===== config.mk =====
export PLATFORM = asap7
export DESIGN_NAME = ddr_rx_word_aligner
export DESIGN_NICKNAME = d
export VERILOG_FILES = /design/src/rtl/ddr_rx_pkg.sv /design/src/rtl/ddr_rx_gearbox.sv /design/src/rtl/ddr_rx_word_aligner.sv
export SDC_FILE = /design/constraint.sdc
export NUM_CORES = 1
export LEC_CHECK = 0
export ABC_CLOCK_PERIOD_IN_PS = 330
export BUFFER_PORTS_ARGS = -buffer_cell BUFx4_ASAP7_75t_R
export CORE_MARGIN = 0.5
export CORE_UTILIZATION = 30
export CORNER = BC
export DETAILED_ROUTE_END_ITERATION = 8
export HOLD_SLACK_MARGIN = 10.0
export PLACE_DENSITY = 0.55
export SLEW_MARGIN = 5
export SYNTH_ARGS = -nofsm -noshare
export SYNTH_HDL_FRONTEND = slang
export SYNTH_SLANG_ARGS = --single-unit

===== constraint.sdc =====
# times in ps, capacitances in fF
create_clock -name clk -period 330 [get_ports clk]
set_input_delay 33 -clock clk [delete_from_list [all_inputs] [get_ports clk]]
set_output_delay 33 -clock clk [all_outputs]
set_load 1 [all_outputs]

===== src/rtl/ddr_rx_pkg.sv =====
// Shared types and defaults for the DDR receive word aligner.
package ddr_rx_pkg;

    typedef enum logic [1:0] {
        SEARCH = 2'd0,
        VERIFY = 2'd1,
        LOCKED = 2'd2
    } state_t;

    localparam int          DEF_WORD_W    = 8;
    localparam logic [15:0] DEF_TRAIN_PAT = 16'h0035;

    // Width of the slip (bit offset) field for a given word width.
    function automatic int slip_width(input int word_w);
        return $clog2(word_w);
    endfunction

endpackage


===== src/rtl/ddr_rx_gearbox.sv =====
// Collects IDDR bit pairs into a two-word window, tracks word phase and
// presents the candidate word at the current slip offset.
module ddr_rx_gearbox
    import ddr_rx_pkg::*;
#(
    parameter int WORD_W = DEF_WORD_W,
    parameter int SW     = slip_width(DEF_WORD_W)
) (
    input  logic              clk,
    input  logic              rst_n,
    input  logic              q0,
    input  logic              q1,
    input  logic [SW-1:0]     slip,
    output logic [WORD_W-1:0] cand,
    output logic              bnd
);

    localparam int              PH_W    = (WORD_W / 2 > 1) ? $clog2(WORD_W / 2) : 1;
    localparam logic [PH_W-1:0] PH_LAST = PH_W'(WORD_W / 2 - 1);

    logic [2*WORD_W-1:0] window;
    logic [2*WORD_W-1:0] shifted;
    logic [PH_W-1:0]     ph;

    // Shift in the rising-edge bit first so the oldest bit sits at the MSB.
    always_ff @(posedge clk or negedge rst_n) begin
        if (!rst_n) begin
            window <= '0;
        end else begin
            window <= {window[2*WORD_W-3:0], q0, q1};
        end
    end

    // Pair counter; bnd marks the cycle after the last pair of a word.
    always_ff @(posedge clk or negedge rst_n) begin
        if (!rst_n) begin
            ph  <= '0;
            bnd <= 1'b0;
        end else begin
            bnd <= (ph == PH_LAST);
            if (ph == PH_LAST) begin
                ph <= '0;
            end else begin
                ph <= ph + 1'b1;
            end
        end
    end

    // Candidate word starts slip bits below the window MSB.
    always_comb begin
        shifted = window << slip;
        cand    = shifted[2*WORD_W-1 -: WORD_W];
    end

endmodule


===== src/rtl/ddr_rx_word_aligner.sv =====
// Word aligner: bit-slips the gearbox until the training word is seen
// LOCK_CNT times in a row, then streams aligned words with a valid strobe.
module ddr_rx_word_aligner
    import ddr_rx_pkg::*;
#(
    parameter int                WORD_W    = DEF_WORD_W,
    parameter logic [WORD_W-1:0] TRAIN_PAT = DEF_TRAIN_PAT[WORD_W-1:0],
    parameter int                LOCK_CNT  = 4
) (
    input  logic                      clk,
    input  logic                      rst_n,
    input  logic                      q0,
    input  logic                      q1,
    input  logic                      realign,
    output logic [WORD_W-1:0]         word_out,
    output logic                      word_valid,
    output logic                      locked,
    output logic [$clog2(WORD_W)-1:0] slip,
    output logic                      align_fail
);

    localparam int            SW        = slip_width(WORD_W);
    localparam logic [SW-1:0] SLIP_LAST = SW'(WORD_W - 1);
    localparam logic [3:0]    LOCK_LAST = 4'(LOCK_CNT);

    state_t              state, state_nx;
    logic [3:0]          cnt, cnt_nx;
    logic [SW-1:0]       slip_nx, slip_inc;
    logic                fail_nx;
    logic                wrap;
    logic                match;
    logic                valid_nx;
    logic [WORD_W-1:0]   cand;
    logic                bnd;

    ddr_rx_gearbox #(
        .WORD_W (WORD_W),
        .SW     (SW)
    ) u_gearbox (
        .clk   (clk),
        .rst_n (rst_n),
        .q0    (q0),
        .q1    (q1),
        .slip  (slip),
        .cand  (cand),
        .bnd   (bnd)
    );

    // State, match count, slip, sticky fail flag and output word registers.
    always_ff @(posedge clk or negedge rst_n) begin
        if (!rst_n) begin
            state      <= SEARCH;
            cnt        <= '0;
            slip       <= '0;
            align_fail <= 1'b0;
            word_out   <= '0;
            word_valid <= 1'b0;
        end else begin
            state      <= state_nx;
            cnt        <= cnt_nx;
            slip       <= slip_nx;
            align_fail <= fail_nx;
            word_valid <= valid_nx;
            if (bnd) begin
                word_out <= cand;
            end
        end
    end

    // Next-state logic: realign overrides any boundary action.
    always_comb begin
        state_nx = state;
        cnt_nx   = cnt;
        slip_nx  = slip;
        fail_nx  = align_fail;
        wrap     = (slip == SLIP_LAST);
        slip_inc = wrap ? '0 : slip + 1'b1;
        match    = (cand == TRAIN_PAT);
        valid_nx = bnd && (state == LOCKED) && !realign;

        if (realign) begin
            state_nx = SEARCH;
            cnt_nx   = '0;
            fail_nx  = 1'b0;
        end else if (bnd) begin
            case (state)
                SEARCH: begin
                    if (match) begin
                        cnt_nx   = 4'd1;
                        state_nx = (LOCK_CNT == 1) ? LOCKED : VERIFY;
                    end else begin
                        slip_nx = slip_inc;
                        if (wrap) fail_nx = 1'b1;
                    end
                end
                VERIFY: begin
                    if (match) begin
                        cnt_nx = cnt + 1'b1;
                        if (cnt + 1'b1 == LOCK_LAST) state_nx = LOCKED;
                    end else begin
                        state_nx = SEARCH;
                        cnt_nx   = '0;
                        slip_nx  = slip_inc;
                        if (wrap) fail_nx = 1'b1;
                    end
                end
                LOCKED: begin
                end
                default: begin
                    state_nx = SEARCH;
                end
            endcase
        end
    end

    assign locked = (state == LOCKED);

endmodule

# Word level (Yosys, flattened, before mapping)
# Cells that the tools add are included.
# Widths: inputs -> output; s select.
[totals]
mem_bits_ro = 0
ram_bits = 0
memories = 0
out_inout_bits = 14
register_bits = 38
latchBits = 0
inputBits = 5
[op_classes]
n_shift = 1
reduce_logical = 13
mux = 18
mul = 0
n_eq_ne = 10
bitwise_logic = 2
addsub = 3
magnitude_cmp = 0
n_div = 0
[op_table]
columns = ["cell", "count"]
rows = [
  ["$mux 4", 4],
  ["$shl 16x3->16", 1],
  ["$mux 2", 6],
  ["$reduce_and 4->1", 3],
  ["$eq 8x6->1 const B", 1],
  ["$pmux 4 s2", 1],
  ["$pmux 2 s3", 1],
  ["$reduce_bool 2->1", 3],
  ["$mux 1", 5],
  ["$add 4x1->4 const B", 1],
  ["$eq 2x2->1 const B", 2],
  ["$eq 4x3->1 const B", 1],
  ["$ne 2x2->1 const B", 2],
  ["$ne 4x4->1 const B", 1],
  ["$add 3x1->3 const B", 1],
  ["$eq 3x3->1 const B", 1],
  ["$mux 3", 1],
  ["$ne 3x3->1 const B", 1],
  ["$reduce_and 3->1", 1],
  ["$reduce_bool 3->1", 1],
  ["$add 2x1->2 const B", 1],
  ["$eq 2x1->1 const B", 1],
  ["$logic_and 1x1->1", 2],
  ["$logic_not 2->1", 1],
  ["3 further kinds", 4],
]

# Depth between registers and ports, before layout
# Gate-level depths: netlist of run 1.
[depth]
word_depth = 7
depth_mapped = 11
mapped_depth_nobuf = 8

# By module
# From an unflattened synthesis of run 1, not the netlist that was laid out.
[unflattened]
cells_unflattened = 204
area_unflattened_um2 = 30.151
[modules_own_cells]
columns = ["module", "seq_area_each_um2", "cells_per_inst", "area_each_um2", "n_inst"]
rows = [
  ["ddr_rx_gearbox", 7.203, 102, 15.426, 1],
  ["ddr_rx_word_aligner", 7.203, 102, 14.726, 1],
]

# Least setup slack after synthesis of run 1
# Ideal clock, no wire load.
[synth_timing]
path_type = "flip-flop to flip-flop"
start = "reg slip[0]"
end = "reg cnt[1]"
setup_ps = 14.8
path_buffers = 3
path_stages_with_launch = 12
synth_period_minus_slack_ps = 259.0
setup_slack_ps = 71.0
arrival_time_ps = 244.2
path_cell_list = "DFFASRHQNx1 -> BUFx6f -> BUFx12f -> NAND2x1 -> OA21x2 -> AO22x1 -> OR2x2 -> AND4x1 -> AND5x1 -> BUFx6f -> AND4x1 -> OA31x2"
[synth_via]
elab_chain_cells = 6
elab_cells_between_ends = 8
cone_classes = "eq/ne (2); shift (1); mux (4); reduce/logical (1)"
[synth_lines]
columns = ["item", "line_no", "rtl"]
rows = [
  ["from (decl)", "ddr_rx_word_aligner.sv:18", "output logic [$clog2(WORD_W)-1:0] slip,"],
  ["from (signal assigned)", "ddr_rx_word_aligner.sv:61", "slip <= slip_nx;"],
  ["$shl 16x3->16 *", "ddr_rx_gearbox.sv:51", "shifted = window << slip;"],
  ["$eq 8x6->1 *", "ddr_rx_word_aligner.sv:78", "match = (cand == TRAIN_PAT);"],
  ["$mux 4", "ddr_rx_word_aligner.sv:97", "if (match) begin"],
  ["$pmux 4 s2", "ddr_rx_word_aligner.sv:86", "case (state)"],
  ["$mux 4", "ddr_rx_word_aligner.sv:85", "end else if (bnd) begin"],
  ["$mux 4", "ddr_rx_word_aligner.sv:81", "if (realign) begin"],
  ["to (signal assigned)", "ddr_rx_word_aligner.sv:60", "cnt <= cnt_nx;"],
  ["to (decl)", "ddr_rx_word_aligner.sv:27", "logic [3:0] cnt, cnt_nx;"],
]
# Mark *: on every way between the ends. The rest lies on a longest branch, timed or not. The select of a mux whose other input is x is not followed.
# A chain may end at the register's enable or synchronous reset.

# Worst setup path after layout of run 1
# Same ends and word-level chain as after synthesis.

==> summary.md, run 1 <==
| Metric | Value |
|---|---|
| # port buffers | `18` |
| Num rows | `36` |
| Max rail drop VDD | `a little over 5000 uV` |
| Vias | `1800` |
| Slew headroom | `0.786` |
| First-pass GRT wire length | `between 700 and 800 microns` |
| Adder-cell share of the synthesized area | `0` |
| # diodes | `0` |
| Inst Count DP | `roughly 320` |
| Area Overhead vs Synth | `20.4%` |
| Sequential share of power | `0.311` |
| Core Region | `95.5 sq um` |
| Max FO, Critical Path | `29` |
| Initial core utilization | `0.307` |
| Kind of critical path | `reg -> reg` |
| Sequential share of the synthesized area | `0.491` |
| M3 global-route usage | `0.0943` |
| Clock power frac | `0.189` |
| Clock transition at the registers of the reported paths | `~27 ps` |
| Sw Ratio | `0.369` |
| Clock Path Buffers | `2` |
| Final wirelength | `roughly 450 microns` |
| Max Cap Viol | `0` |
| Internal power | `~0.4 mW` |
| Final min period | `around 290 ps` |
| Grt ovf | `0` |
| Initial drt markers | `16` |
| LEAKAGE | `about 16 nW` |
| Status | `finished clean` |
| Post-synthesis async set-or-reset flop share | `1.00` |
| Area of the mapped netlist | `approximately 30 sq um` |
| Final Non-Filler Cells | `between 300 and 400` |
| GR peak layer | `M2` |
| Htree depth | `2` |
| Post-route ant nets | `0` |
| Net Sw Power | `approximately 0.24 mW` |
| GR Util M2 | `0.121` |
| Crit start category | `flop` |
| Arr. time, crit path | `approximately 320 ps` |
| Layout cell share with drive strength beyond 1 | `0.281` |
| M4 Use GR | `0.0181` |
| Distinct cell type count after synthesis | `33` |
| Clock skew | `3.73 ps` |
| Die height | `10.9 microns` |
| Ranking of synthesized cells by area | `DFFASRHQNx1 49%, INVx1 5.7%, NAND2x1 4.8%` |
| Total die area | `119 sq um` |
| FF+latch count, synth | `38` |
| Top_reg_cell synth | `DFFASRHQNx1` |
| CTS Buf Count | `5` |
| Type of the most critical hold path | `in -> async` |
| Clock Root Buffer | `BUFx2` |
| FMAX | `3.42 GHz` |
| Hold Vio Cnt, Final | `0` |
| RSZ-0062 raised after global routing | `false` |
| Placed wire-length estimate | `approximately 340 microns` |
| Worst EP required | `357 ps` |
| Worst-margin pin slew | `just under 70 ps` |
| Pin count of the biggest net entering global routing | `39` |
| Comb pwr share | `0.500` |
| DR DRC count | `0` |
| Yosys top cell by area | `DFFASRHQNx1` |
| CTS tree | `built` |
| DRT Pass-1 Iters | `2` |
| Slew Viols, Final | `0` |
| Overall Global Routing Usage | `0.0503` |
| Compound-gate portion of the synthesized area | `0.200` |
| Synth Instances | `between 150 and 200` |
| Final setup violation count | `0` |
| Largest family of logic cells by synthesized area | `compound AO/OA/AOI/OAI gates` |
| Avg Cell Area, Syn | `0.148 sq um` |
| XOR/XNOR share of the synthesized area | `0.0328` |
| Sink Count | `38` |
| Ys Warns | `1` |
| Number of global-route vias before repair | `approximately 1800` |
| Hold WS | `around 13 ps` |
| Post-synth top area share | `0.491` |
| Simple logic cell fraction of the synthesized area | `0.176` |
| Final nets | `approximately 260` |
| Period utilization | `0.886` |
| GP Congestion | `a little over 0.5` |
| Die X | `10.9 microns` |
| Power Dens Cells | `18400 nW/um^2` |
| Setup TNS | `0 ps` |
| Worst skew pair latency | `40 ps` |
| Gates resized, CTS repair | `0` |
| DR WL/cell | `1.36 microns` |
| Setup crit end kind | `flop` |
| Via/cell ratio | `between 5 and 6` |
| I/O pin cnt | `19` |
-- cell usage after synthesis (2+ instances only) --
master       instances
DFFASRHQNx1         38
INVx1               38
NAND2x1             16
NOR2x1              12
OA21x2              12
AO21x1              11
AO22x1              10
AND2x2               9
XNOR2x2              5
AND5x1               4
BUFx6f               4
OA211x2              4
OR3x1                4
BUFx2                3
OR5x1                3
AND4x1               2
AO21x2               2
AOI211x1             2
AOI21x1              2
AOI221x1             2
OR2x2                2
OR4x1                2
-- critical path, cell delays in order, from the launching register on --
cell	delay (ps)
DFFASRHQNx1	54
BUFx6f	24
NAND2x1	16
OA21x2	19
AO22x1	17
OR2x2	15
AND4x1	22
AND5x1	52
AND4x1	30
OA31x2	20
-- power by group through the flow --
stage / Sequential (mW) / Combinational [mW] / Clock, mW
3_3_place_gp: 0.207 / 0.328 / 0
2_1_floorplan: 0.203 / 0.279 / 0
5_1_grt: 0.204 / 0.344 / 0.131
3_5_place_dp: 0.207 / 0.327 / 0
4_1_cts: 0.202 / 0.329 / 0.126
6_report: 0.202 / 0.325 / 0.123
-- routing by layer --
| layer | up-vias | share of wire | wire (microns) |
|---|---|---|---|
| M2 | 985 | 0.44 | 199 |
| M6 | 0 | 0 | 0 |
| M1 | 737 | - | - |
| M3 | 64 | 0.47 | 213 |
| M7 | - | 0 | 0 |
| M5 | 0 | 0.020 | 9 |
| M4 | 14 | 0.066 | 30 |
-- timing repair --
action	CTS	global route
setup buffers	0	0
hold buffers	6	0
hold endpoints to repair	41	0
-- layout make-up --
| type | instances | area [sq um] |
|---|---|---|
| fill | 485 | 60.2 |
| sequential | 38 | 14.4 |
| multi-input combinational | 111 | 12.0 |
| timing repair buffer | 26 | 2.51 |
| tap | 72 | 2.10 |
| inverter | 39 | 1.72 |
| tie | 38 | 1.66 |
| clock buffer | 7 | 0.831 |
| clock inverter | 1 | 0.0729 |
-- kinds of logic after synthesis --
family          Yosys count
xor+xnor                  6
other cells               1
flops                    38
simple gates             56
compound gates           49
buf+inv                  48
-- per-stage QoR --
stage	power, mW	cell area [sq um]	utilization	setup WS [ps]
after floorplan	0.482	31.0	-	71.0
after detailed placement	0.534	34.0	0.356	45.2
final	0.650	35.3	0.370	37.7
after global placement	0.535	34.0	0.356	47.6
after CTS	0.658	35.3	0.370	42.0
after global routing	0.679	35.3	0.370	28.9
-- sequential cells by signal, indices dropped and copies added (netlist names) --
| signal | cells |
|---|---|
| slip | 3 |
| u_gearbox.window | 16 |
| word_out | 8 |
| u_gearbox.bnd | 1 |
| cnt | 4 |
| state | 2 |
| align_fail | 1 |
| word_valid | 1 |
| u_gearbox.ph | 2 |
-- final timing paths --
| path | from | to | slack [ps] | cells after the start |
|---|---|---|---|---|
| setup / recovery | slip[0]$_DFFE_PN0P_ | cnt[1]$_DFFE_PN0P_ | 38 | 9 |
| hold / removal | rst_n | cnt[2]$_DFFE_PN0P_ | 13 | 2 |
| setup reg to reg | slip[0]$_DFFE_PN0P_ | cnt[1]$_DFFE_PN0P_ | 38 | 9 |
| hold reg to reg | u_gearbox.window[0]$_DFF_PN0_ | u_gearbox.window[2]$_DFF_PN0_ | 31 | 1 |
| max in group asynchronous | rst_n | u_gearbox.window[9]$_DFF_PN0_ | 297 | 2 |
| min in group clk | realign | align_fail$_DFFE_PN0P_ | 18 | 3 |
-- cells in the final DEF, fill, tap and decap left out, types with 5 or more instances in the layout --
master       netlist  routed
INVx1             38      38
DFFASRHQNx1       38      38
TIEHIx1            1      38
BUFx4              0      18
NAND2x1           16      16
NOR2x1            12      12
OA21x2            12      12
AO21x1            11      11
BUFx2              3      11
AO22x1            10      10
AND2x2             9       9
XNOR2x2            5       5
No activity file was read; power rests on OpenSTA's default activity.
==> inputs of run 2 (changes only) <==
- ABC_CLOCK_PERIOD_IN_PS: 330 -> 270
- CELL_PAD_IN_SITES_DETAIL_PLACEMENT: not set -> 0
- CELL_PAD_IN_SITES_GLOBAL_PLACEMENT: not set -> 1
- CTS_CLUSTER_SIZE: not set -> 8
- PLACE_DENSITY: 0.55 -> 0.62
- clock period: 330 -> 270 ps (I/O delays scaled with it)
==> run 2 against run 1 <==
Compared with the run above:
- the flow now finishes with violations (negative setup slack)
- critical path depth grew 1
- total power rose by 29%
- design area rose by 3.4%
==> summary.md, run 2 (synthesis gave the netlist of run 1 again) <==
| Metric | Value |
|---|---|
| Final nets | `278 (was 264)` |
| # diodes | `0 (unchanged)` |
| Sw Ratio | `0.373 (was 0.369)` |
| Vias | `1952 (was 1800)` |
| DR WL/cell | `1.45 microns (was 1.36 microns)` |
| Initial core utilization | `0.307 (unchanged)` |
| CP startpoint | `slip[0]$_DFFE_PN0P_ (unchanged)` |
| Kind of critical path | `reg -> reg (unchanged)` |
| Final min period | `274 ps (was 292 ps)` |
| Sink Count | `38 (unchanged)` |
| Total die area | `119 sq um (unchanged)` |
| DR DRC count | `0 (unchanged)` |
| Die X | `10.9 microns (unchanged)` |
| Internal power | `0.526 mW (was 0.410 mW)` |
| Final core utilization | `0.382 (was 0.370)` |
| FMAX | `3.65 GHz (was 3.42 GHz)` |
| Clock transition at the registers of the reported paths | `26 ps (was 27 ps)` |
| Reg-to-Reg Start | `slip[0]$_DFFE_PN0P_ (unchanged)` |
| Clock Path Buffers | `2 (unchanged)` |
| Pwr Total | `0.838 mW (was 0.650 mW)` |
| Period utilization | `1.01 (was 0.886)` |
| CTS Buf Count | `5 (unchanged)` |
| Max rail drop VDD | `6600 uV (was 5110 uV)` |
| FF-to-FF path depth | `10 (was 9)` |
| Initial drt markers | `29 (was 16)` |
| DRT Pass-1 Iters | `2 (unchanged)` |
| Biggest regs | `u_gearbox.window x16, word_out x8, cnt x4 (unchanged)` |
| Hold path cells | `3` |
| Num rows | `36 (unchanged)` |
| CTS tree | `built (unchanged)` |
| Slew headroom | `0.810 (was 0.786)` |
| Setup crit end kind | `flop (unchanged)` |
| Via/cell ratio | `5.64 (was 5.42)` |
| Hold WS | `13.5 ps (was 12.8 ps)` |
| Reg with most FFs | `u_gearbox.window (unchanged)` |
| Final setup violation count | `4 (was 0)` |
| Clock power frac | `0.126 (was 0.189)` |
| Post-route ant nets | `0 (unchanged)` |
| Comb pwr share | `0.577 (was 0.500)` |
| Type of the most critical hold path | `in -> reg (was in -> async)` |
| Sequential share of power | `0.297 (was 0.311)` |
| Worst skew pair latency | `39 ps (was 40 ps)` |
| Htree depth | `2 (unchanged)` |
| Hold endpoint | `align_fail$_DFFE_PN0P_` |
| Max FO, Critical Path | `12 (was 29)` |
| # port buffers | `18 (unchanged)` |
| Clock Root Buffer | `BUFx2 (unchanged)` |
| GP Congestion | `0.517 (was 0.509)` |
| LEAKAGE | `16.5 nW (was 15.6 nW)` |
| Clock skew | `4.24 ps (was 3.73 ps)` |
| Net Sw Power | `0.313 mW (was 0.240 mW)` |
| Layout cell share with drive strength beyond 1 | `0.321 (was 0.281)` |
| Inst Count DP | `325 (was 318)` |
| Final worst setup slack | `-3.84 ps (was 37.7 ps)` |
| Grt ovf | `0 (unchanged)` |
| Worst-margin pin slew | `60.8 ps (was 68.3 ps)` |
| First-pass GRT wire length | `859 microns (was 786 microns)` |
| Largest register FFs | `16 (unchanged)` |
| Arr. time, crit path | `299 ps (was 320 ps)` |
| Worst EP required | `296 ps (was 357 ps)` |
| Overall Global Routing Usage | `0.0558 (was 0.0503)` |
| Pin count of the biggest net entering global routing | `31 (was 39)` |
| Power Dens Cells | `23000 nW/um^2 (was 18400 nW/um^2)` |
| Slew Viols, Final | `0 (unchanged)` |
| Failing checks | `negative setup slack` |
| Placed wire-length estimate | `355 microns (was 337 microns)` |
| Hold_sp | `realign` |
| Most frequent cells in the layout | `38 x INVx1, 38 x DFFASRHQNx1, 38 x TIEHIx1, 18 x BUFx4, 16 x BUFx2 (was 38 x INVx1, 38 x DFFASRHQNx1, 38 x TIEHIx1, 18 x BUFx4, 16 x NAND2x1)` |
| Status | `finished with violations (was finished clean)` |
| Max Cap Viol | `0 (unchanged)` |
| Critical R2R Capture | `cnt[1]$_DFFE_PN0P_ (unchanged)` |
| Hold Vio Cnt, Final | `0 (unchanged)` |
| Final Non-Filler Cells | `346 (was 332)` |
| Setup TNS | `-9.45 ps (was 0 ps)` |
| Number of global-route vias before repair | `1871 (was 1755)` |
| Final wirelength | `503 microns (was 452 microns)` |
| Reg2Reg Setup Slack | `-4 ps (was 38 ps)` |
| RSZ-0062 raised after global routing | `true (was false)` |
| Crit start category | `flop (unchanged)` |
| Area Overhead vs Synth | `24.5% (was 20.4%)` |
| Die height | `10.9 microns (unchanged)` |
| Core Region | `95.5 sq um (unchanged)` |
| I/O pin cnt | `19 (unchanged)` |
## run 2: power by group through the flow
stage                     registers (mW)  logic, mW  clock network [mW]
after global routing               0.252      0.509               0.115
after floorplan                    0.248      0.341                   0
after detailed placement           0.252      0.444                   0
after global placement             0.251      0.443                   0
after CTS                          0.249      0.488               0.110
final                              0.249      0.484               0.106
## run 2: metrics by stage
step	worst slack [ps]	area, sq um
floorplan	11.0	31.0
global route	-12.7	36.5
detailed placement	1.36	34.7
CTS	-2.93	36.5
global placement	1.66	34.7
finish	-3.84	36.5
## run 2: routing by layer
metal	vias up	routed length [microns]	GRT usage
M3	65	242	0.107
M4	13	24	0.0164
M1	765	-	-
M7	-	0	0
M2	1109	224	0.132
M6	0	0	0
M5	0	11	0.0187
## run 2: how the worst max path moves through the flow
stage | cells past startpoint | slack [ps] | end
after floorplan | 11 | 11 | cnt[1]$_DFFE_PN0P_
after global placement | 11 | 2 | slip[2]$_DFFE_PN0P_
after detailed placement | 11 | 1 | slip[2]$_DFFE_PN0P_
after CTS | 11 | -3 | slip[2]$_DFFE_PN0P_
after global routing | 9 | -13 | cnt[1]$_DFFE_PN0P_
final | 10 | -4 | cnt[1]$_DFFE_PN0P_
## run 2: worst max-delay path, cell delays in order, from the launching register on
cell and delay [ps]:
DFFASRHQNx1 57, BUFx6f 23, NAND2x1 10, OA21x2 19, AO22x1 18, OR2x2 15, AND4x1 21, AND5x1 31
BUFx6f 17, AND4x1 25, OA31x2 20
## run 2: timing repair
| item | 4_1_cts | 5_1_grt |
|---|---|---|
| setup endpoints to repair | 1 | 9 |
| hold buffers | 8 | 0 |
| gates resized for setup | 4 | 0 |
| pin swaps | 1 | 2 |
| cloned | 2 | 0 |
| hold endpoints to repair | 41 | 0 |
| setup buffers | 3 | 0 |
## run 2: cell type report
type / count / area [sq um]
clock buffers: 7 / 0.510
clock inverters: 1 / 0.0729
fillers: 503 / 59.0
inverters: 39 / 1.72
multi-input cells: 111 / 12.1
flip-flops and latches: 38 / 14.4
well taps: 72 / 2.10
tie cells: 38 / 1.66
repair buffers: 40 / 3.98
==> inputs of run 3 (changes only) <==
- ABC_AREA: not set -> 1
==> run 3 against run 2 <==
Compared with the run above:
- via count is 43% higher
- design area is 39% higher
- non-clock buffer count is 1 higher
- die area is 44% higher
- largest cell class is now multi-input combinational cells
- largest power group unchanged
- wire length is 55% higher
- synthesized cell count is 68% higher
- area after synthesis is 49% higher
- the flow now finishes without violations
- total power is 73% higher
- first-iteration DRC count is 45% higher
- global-route usage is 0.67 points higher
- clock power is 20% higher
- combinational power is 120% higher
==> summary.md, run 3 <==
| Metric | Value |
|---|---|
| Final wirelength | `779 microns (was 503 microns)` |
| Grt ovf | `0 (unchanged)` |
| FF-to-FF path depth | `13 (was 10)` |
| Final worst setup slack | `10.4 ps (was -3.84 ps)` |
| CP most frequent cell | `OAI21x1` |
| M4 wire len | `34 microns (was 24 microns)` |
| Overall Global Routing Usage | `0.0626 (was 0.0558)` |
| Leading cell type in the layout, fill and taps excluded | `NOR2x1` |
| # diodes | `0 (unchanged)` |
| Power Dens Cells | `28500 nW/um^2 (was 23000 nW/um^2)` |
| Area of the mapped netlist | `43.8 sq um (was 29.3 sq um)` |
| Status | `finished clean (was finished with violations)` |
| Ys Warns | `1 (unchanged)` |
| I/O pin cnt | `19 (unchanged)` |
| CP startpoint | `slip[0]$_DFFE_PN0P_ (unchanged)` |
| Period utilization | `0.962 (was 1.01)` |
| Final nets | `409 (was 278)` |
| M2 wire length | `324 microns (was 224 microns)` |
| Top-count cell post-synth | `NOR2x1` |
| FMAX | `3.85 GHz (was 3.65 GHz)` |
| Final setup violation count | `0 (was 4)` |
| Slew Viols, Final | `0 (unchanged)` |
| DR WL/cell | `1.59 microns (was 1.45 microns)` |
| Post-synthesis async set-or-reset flop share | `1.00 (unchanged)` |
| Reg with most FFs | `u_gearbox.window (unchanged)` |
| Setup crit end kind | `flop (unchanged)` |
| M3 Wirelength | `404 microns (was 242 microns)` |
| Most common library cells after synthesis | `58 x NOR2x1, 47 x OAI21x1, 45 x INVx1 (was 38 x DFFASRHQNx1, 38 x INVx1, 16 x NAND2x1)` |
| Ranking of synthesized cells by area | `DFFASRHQNx1 33%, OAI21x1 13%, NOR2x1 12% (was DFFASRHQNx1 49%, INVx1 5.7%, NAND2x1 4.8%)` |
| Worst EP required | `299 ps (was 296 ps)` |
| Top_reg_cell synth | `DFFASRHQNx1 (unchanged)` |
| Pwr Total | `1.45 mW (was 0.838 mW)` |
| Reg-to-Reg Start | `slip[0]$_DFFE_PN0P_ (unchanged)` |
| Crit start category | `flop (unchanged)` |
| Total die area | `171 sq um (was 119 sq um)` |
| Post-route ant nets | `0 (unchanged)` |
| CTS tree | `built (unchanged)` |
| Sequential share of the synthesized area | `0.329 (was 0.491)` |
| Compound-gate portion of the synthesized area | `0.266 (was 0.200)` |
| Type of the most critical hold path | `in -> async (was in -> reg)` |
| Synth Instances | `332 (was 198)` |
| Simple logic cell fraction of the synthesized area | `0.280 (was 0.176)` |
| Area Overhead vs Synth | `16.2% (was 24.5%)` |
| # port buffers | `18 (unchanged)` |
| Via/cell ratio | `5.69 (was 5.64)` |
| Adder-cell share of the synthesized area | `0 (unchanged)` |
| Pin count of the biggest net entering global routing | `27 (was 31)` |
| Yosys top cell by area | `DFFASRHQNx1 (unchanged)` |
| Layout cell share with drive strength beyond 1 | `0.211 (was 0.321)` |
| GP Congestion | `0.543 (was 0.517)` |
| RSZ-0062 raised after global routing | `false (was true)` |
| Distinct cell type count after synthesis | `29 (was 33)` |
| Crit-path cells | `BUFx10 > BUFx6f > NOR2x2 > INVx1 > AOI21x1 > OAI21x1 > NAND2x2 > NOR2x1 > NAND2x2 > OAI21x1 > BUFx6f > AO21x1 > OAI21x1 (was BUFx6f > NAND2x1 > OA21x2 > AO22x1 > OR2x2 > AND4x1 > AND5x1 > BUFx6f > AND4x1 > OA31x2)` |
| Reg2Reg Setup Slack | `10 ps (was -4 ps)` |
| Number of global-route vias before repair | `2663 (was 1871)` |
| Core Region | `142 sq um (was 95.5 sq um)` |
| Clock transition at the registers of the reported paths | `16 ps (was 26 ps)` |
| Max rail drop VDD | `5050 uV (was 6600 uV)` |
| Avg Cell Area, Syn | `0.132 sq um (was 0.148 sq um)` |
| FF+latch count, synth | `38 (unchanged)` |
| Most frequent cells in the layout | `56 x NOR2x1, 47 x OAI21x1, 45 x INVx1, 40 x AOI21x1 (was 38 x INVx1, 38 x DFFASRHQNx1, 38 x TIEHIx1, 18 x BUFx4, 16 x BUFx2)` |
| First-pass GRT wire length | `1300 microns (was 859 microns)` |
| Biggest regs | `u_gearbox.window x16, word_out x8, cnt x4 (unchanged)` |
| Clock Path Buffers | `2 (unchanged)` |
| Clock Root Buffer | `BUFx4 (was BUFx2)` |
| Final min period | `260 ps (was 274 ps)` |
| Num rows | `44 (was 36)` |
| Hold Vio Cnt, Final | `0 (unchanged)` |
| Htree depth | `2 (unchanged)` |
| Initial drt markers | `42 (was 29)` |
| Max Cap Viol | `0 (unchanged)` |
| Post-placement setup slack | `4.95 ps (was 1.36 ps)` |
| LEAKAGE | `24.2 nW (was 16.5 nW)` |
| Die height | `13.1 microns (was 10.9 microns)` |
| Largest register FFs | `16 (unchanged)` |
| Kind of critical path | `reg -> reg (unchanged)` |
| Critical R2R Capture | `cnt[1]$_DFFE_PN0P_ (unchanged)` |
| Die X | `13.1 microns (was 10.9 microns)` |
| Initial core utilization | `0.307 (about the same)` |
| Crit-path max cell delay | `43 ps (was 57 ps)` |
| Largest family of logic cells by synthesized area | `simple AND/OR/NAND/NOR gates (was compound AO/OA/AOI/OAI gates)` |
| XOR/XNOR share of the synthesized area | `0.0227 (was 0.0328)` |
| Post-synth top area share | `0.329 (was 0.491)` |
| Vias | `2794 (was 1952)` |
| Slew headroom | `0.660 (was 0.810)` |
| Sink Count | `38 (unchanged)` |
| Worst skew pair latency | `43 ps (was 39 ps)` |
| Placed wire-length estimate | `616 microns (was 355 microns)` |
| Setup TNS | `0 ps (was -9.45 ps)` |
| Slowest stage cell on the critical path | `DFFASRHQNx1 (unchanged)` |
| Clock skew | `2.66 ps (was 4.24 ps)` |
| DRT Pass-1 Iters | `4 (was 2)` |
| Max FO, Critical Path | `11 (was 12)` |
| DR DRC count | `0 (unchanged)` |
| Arr. time, crit path | `289 ps (was 299 ps)` |
| Worst-margin pin slew | `109 ps (was 60.8 ps)` |
| CTS Buf Count | `5 (unchanged)` |
-- run 3: layout make-up --
| cell class | count | area [sq um] |
|---|---|---|
| fill | 750 | 91.6 |
| inverter | 51 | 2.39 |
| multi-input combinational | 229 | 25.0 |
| tie | 38 | 1.66 |
| sequential | 38 | 14.4 |
| tap | 88 | 2.57 |
| clock buffer | 6 | 0.685 |
| timing repair buffer | 41 | 4.07 |
-- run 3: where the power goes --
group | switching (mW) | internal (mW)
clock | 0.0656 | 0.0611
sequential | 0.0401 | 0.236
combinational | 0.663 | 0.383
-- run 3: logic make-up (layout without fill, tap and decap cells) --
| kind of cell | Yosys count | in the layout |
|---|---|---|
| compound gates | 103 | 103 |
| xor+xnor | 6 | 6 |
| buf+inv | 64 | 98 |
| flops | 38 | 38 |
| other cells | 1 | 38 |
| simple gates | 120 | 120 |
-- run 3: critical path, delay by kind of cell (launching register included) --
kind	cells	cell delay, ps
AND/OR/NAND/NOR	4	56
buffers and inverters	4	74
flip-flops	1	43
AO/OA/AOI/OAI	5	68
-- run 3: worst max path at each step --
stage | to | slack (ps) | depth (start not counted)
finish | cnt[1]$_DFFE_PN0P_ | 10 | 13
global route | cnt[1]$_DFFE_PN0P_ | 0.4 | 13
CTS | slip[1]$_DFFE_PN0P_ | 2 | 13
detailed placement | cnt[1]$_DFFE_PN0P_ | 5 | 12
global placement | cnt[2]$_DFFE_PN0P_ | 5 | 13
floorplan | state[0]$_DFFE_PN0P_ | 21 | 12
-- run 3: repair_timing --
action,CTS,global route
resized for setup,0,7
hold buffers,7,2
setup buffers,0,7
endpoints found under the hold margin,40,2
endpoints found under the setup margin,0,10
-- run 3: through the flow --
step | utilization | instances | cell area, sq um | hold WS [ps]
after detailed placement | 0.341 | 469 | 48.6 | 31.7
after global placement | 0.341 | 469 | 48.6 | 31.0
final | 0.357 | 491 | 50.8 | 12.8
after CTS | 0.349 | 482 | 49.7 | 10.5
after global routing | 0.357 | 491 | 50.8 | 11.6
after floorplan | - | 369 | 45.4 | 10.1
-- run 3: per-layer routing --
| metal | up-vias | track usage | share of wire |
|---|---|---|---|
| M1 | 1149 | - | - |
| M2 | 1570 | 0.142 | 0.42 |
| M3 | 61 | 0.126 | 0.52 |
| M4 | 14 | 0.0185 | 0.044 |
| M5 | 0 | 0.0173 | 0.018 |
| M6 | 0 | 0 | 0 |
| M7 | - | 0 | 0 |
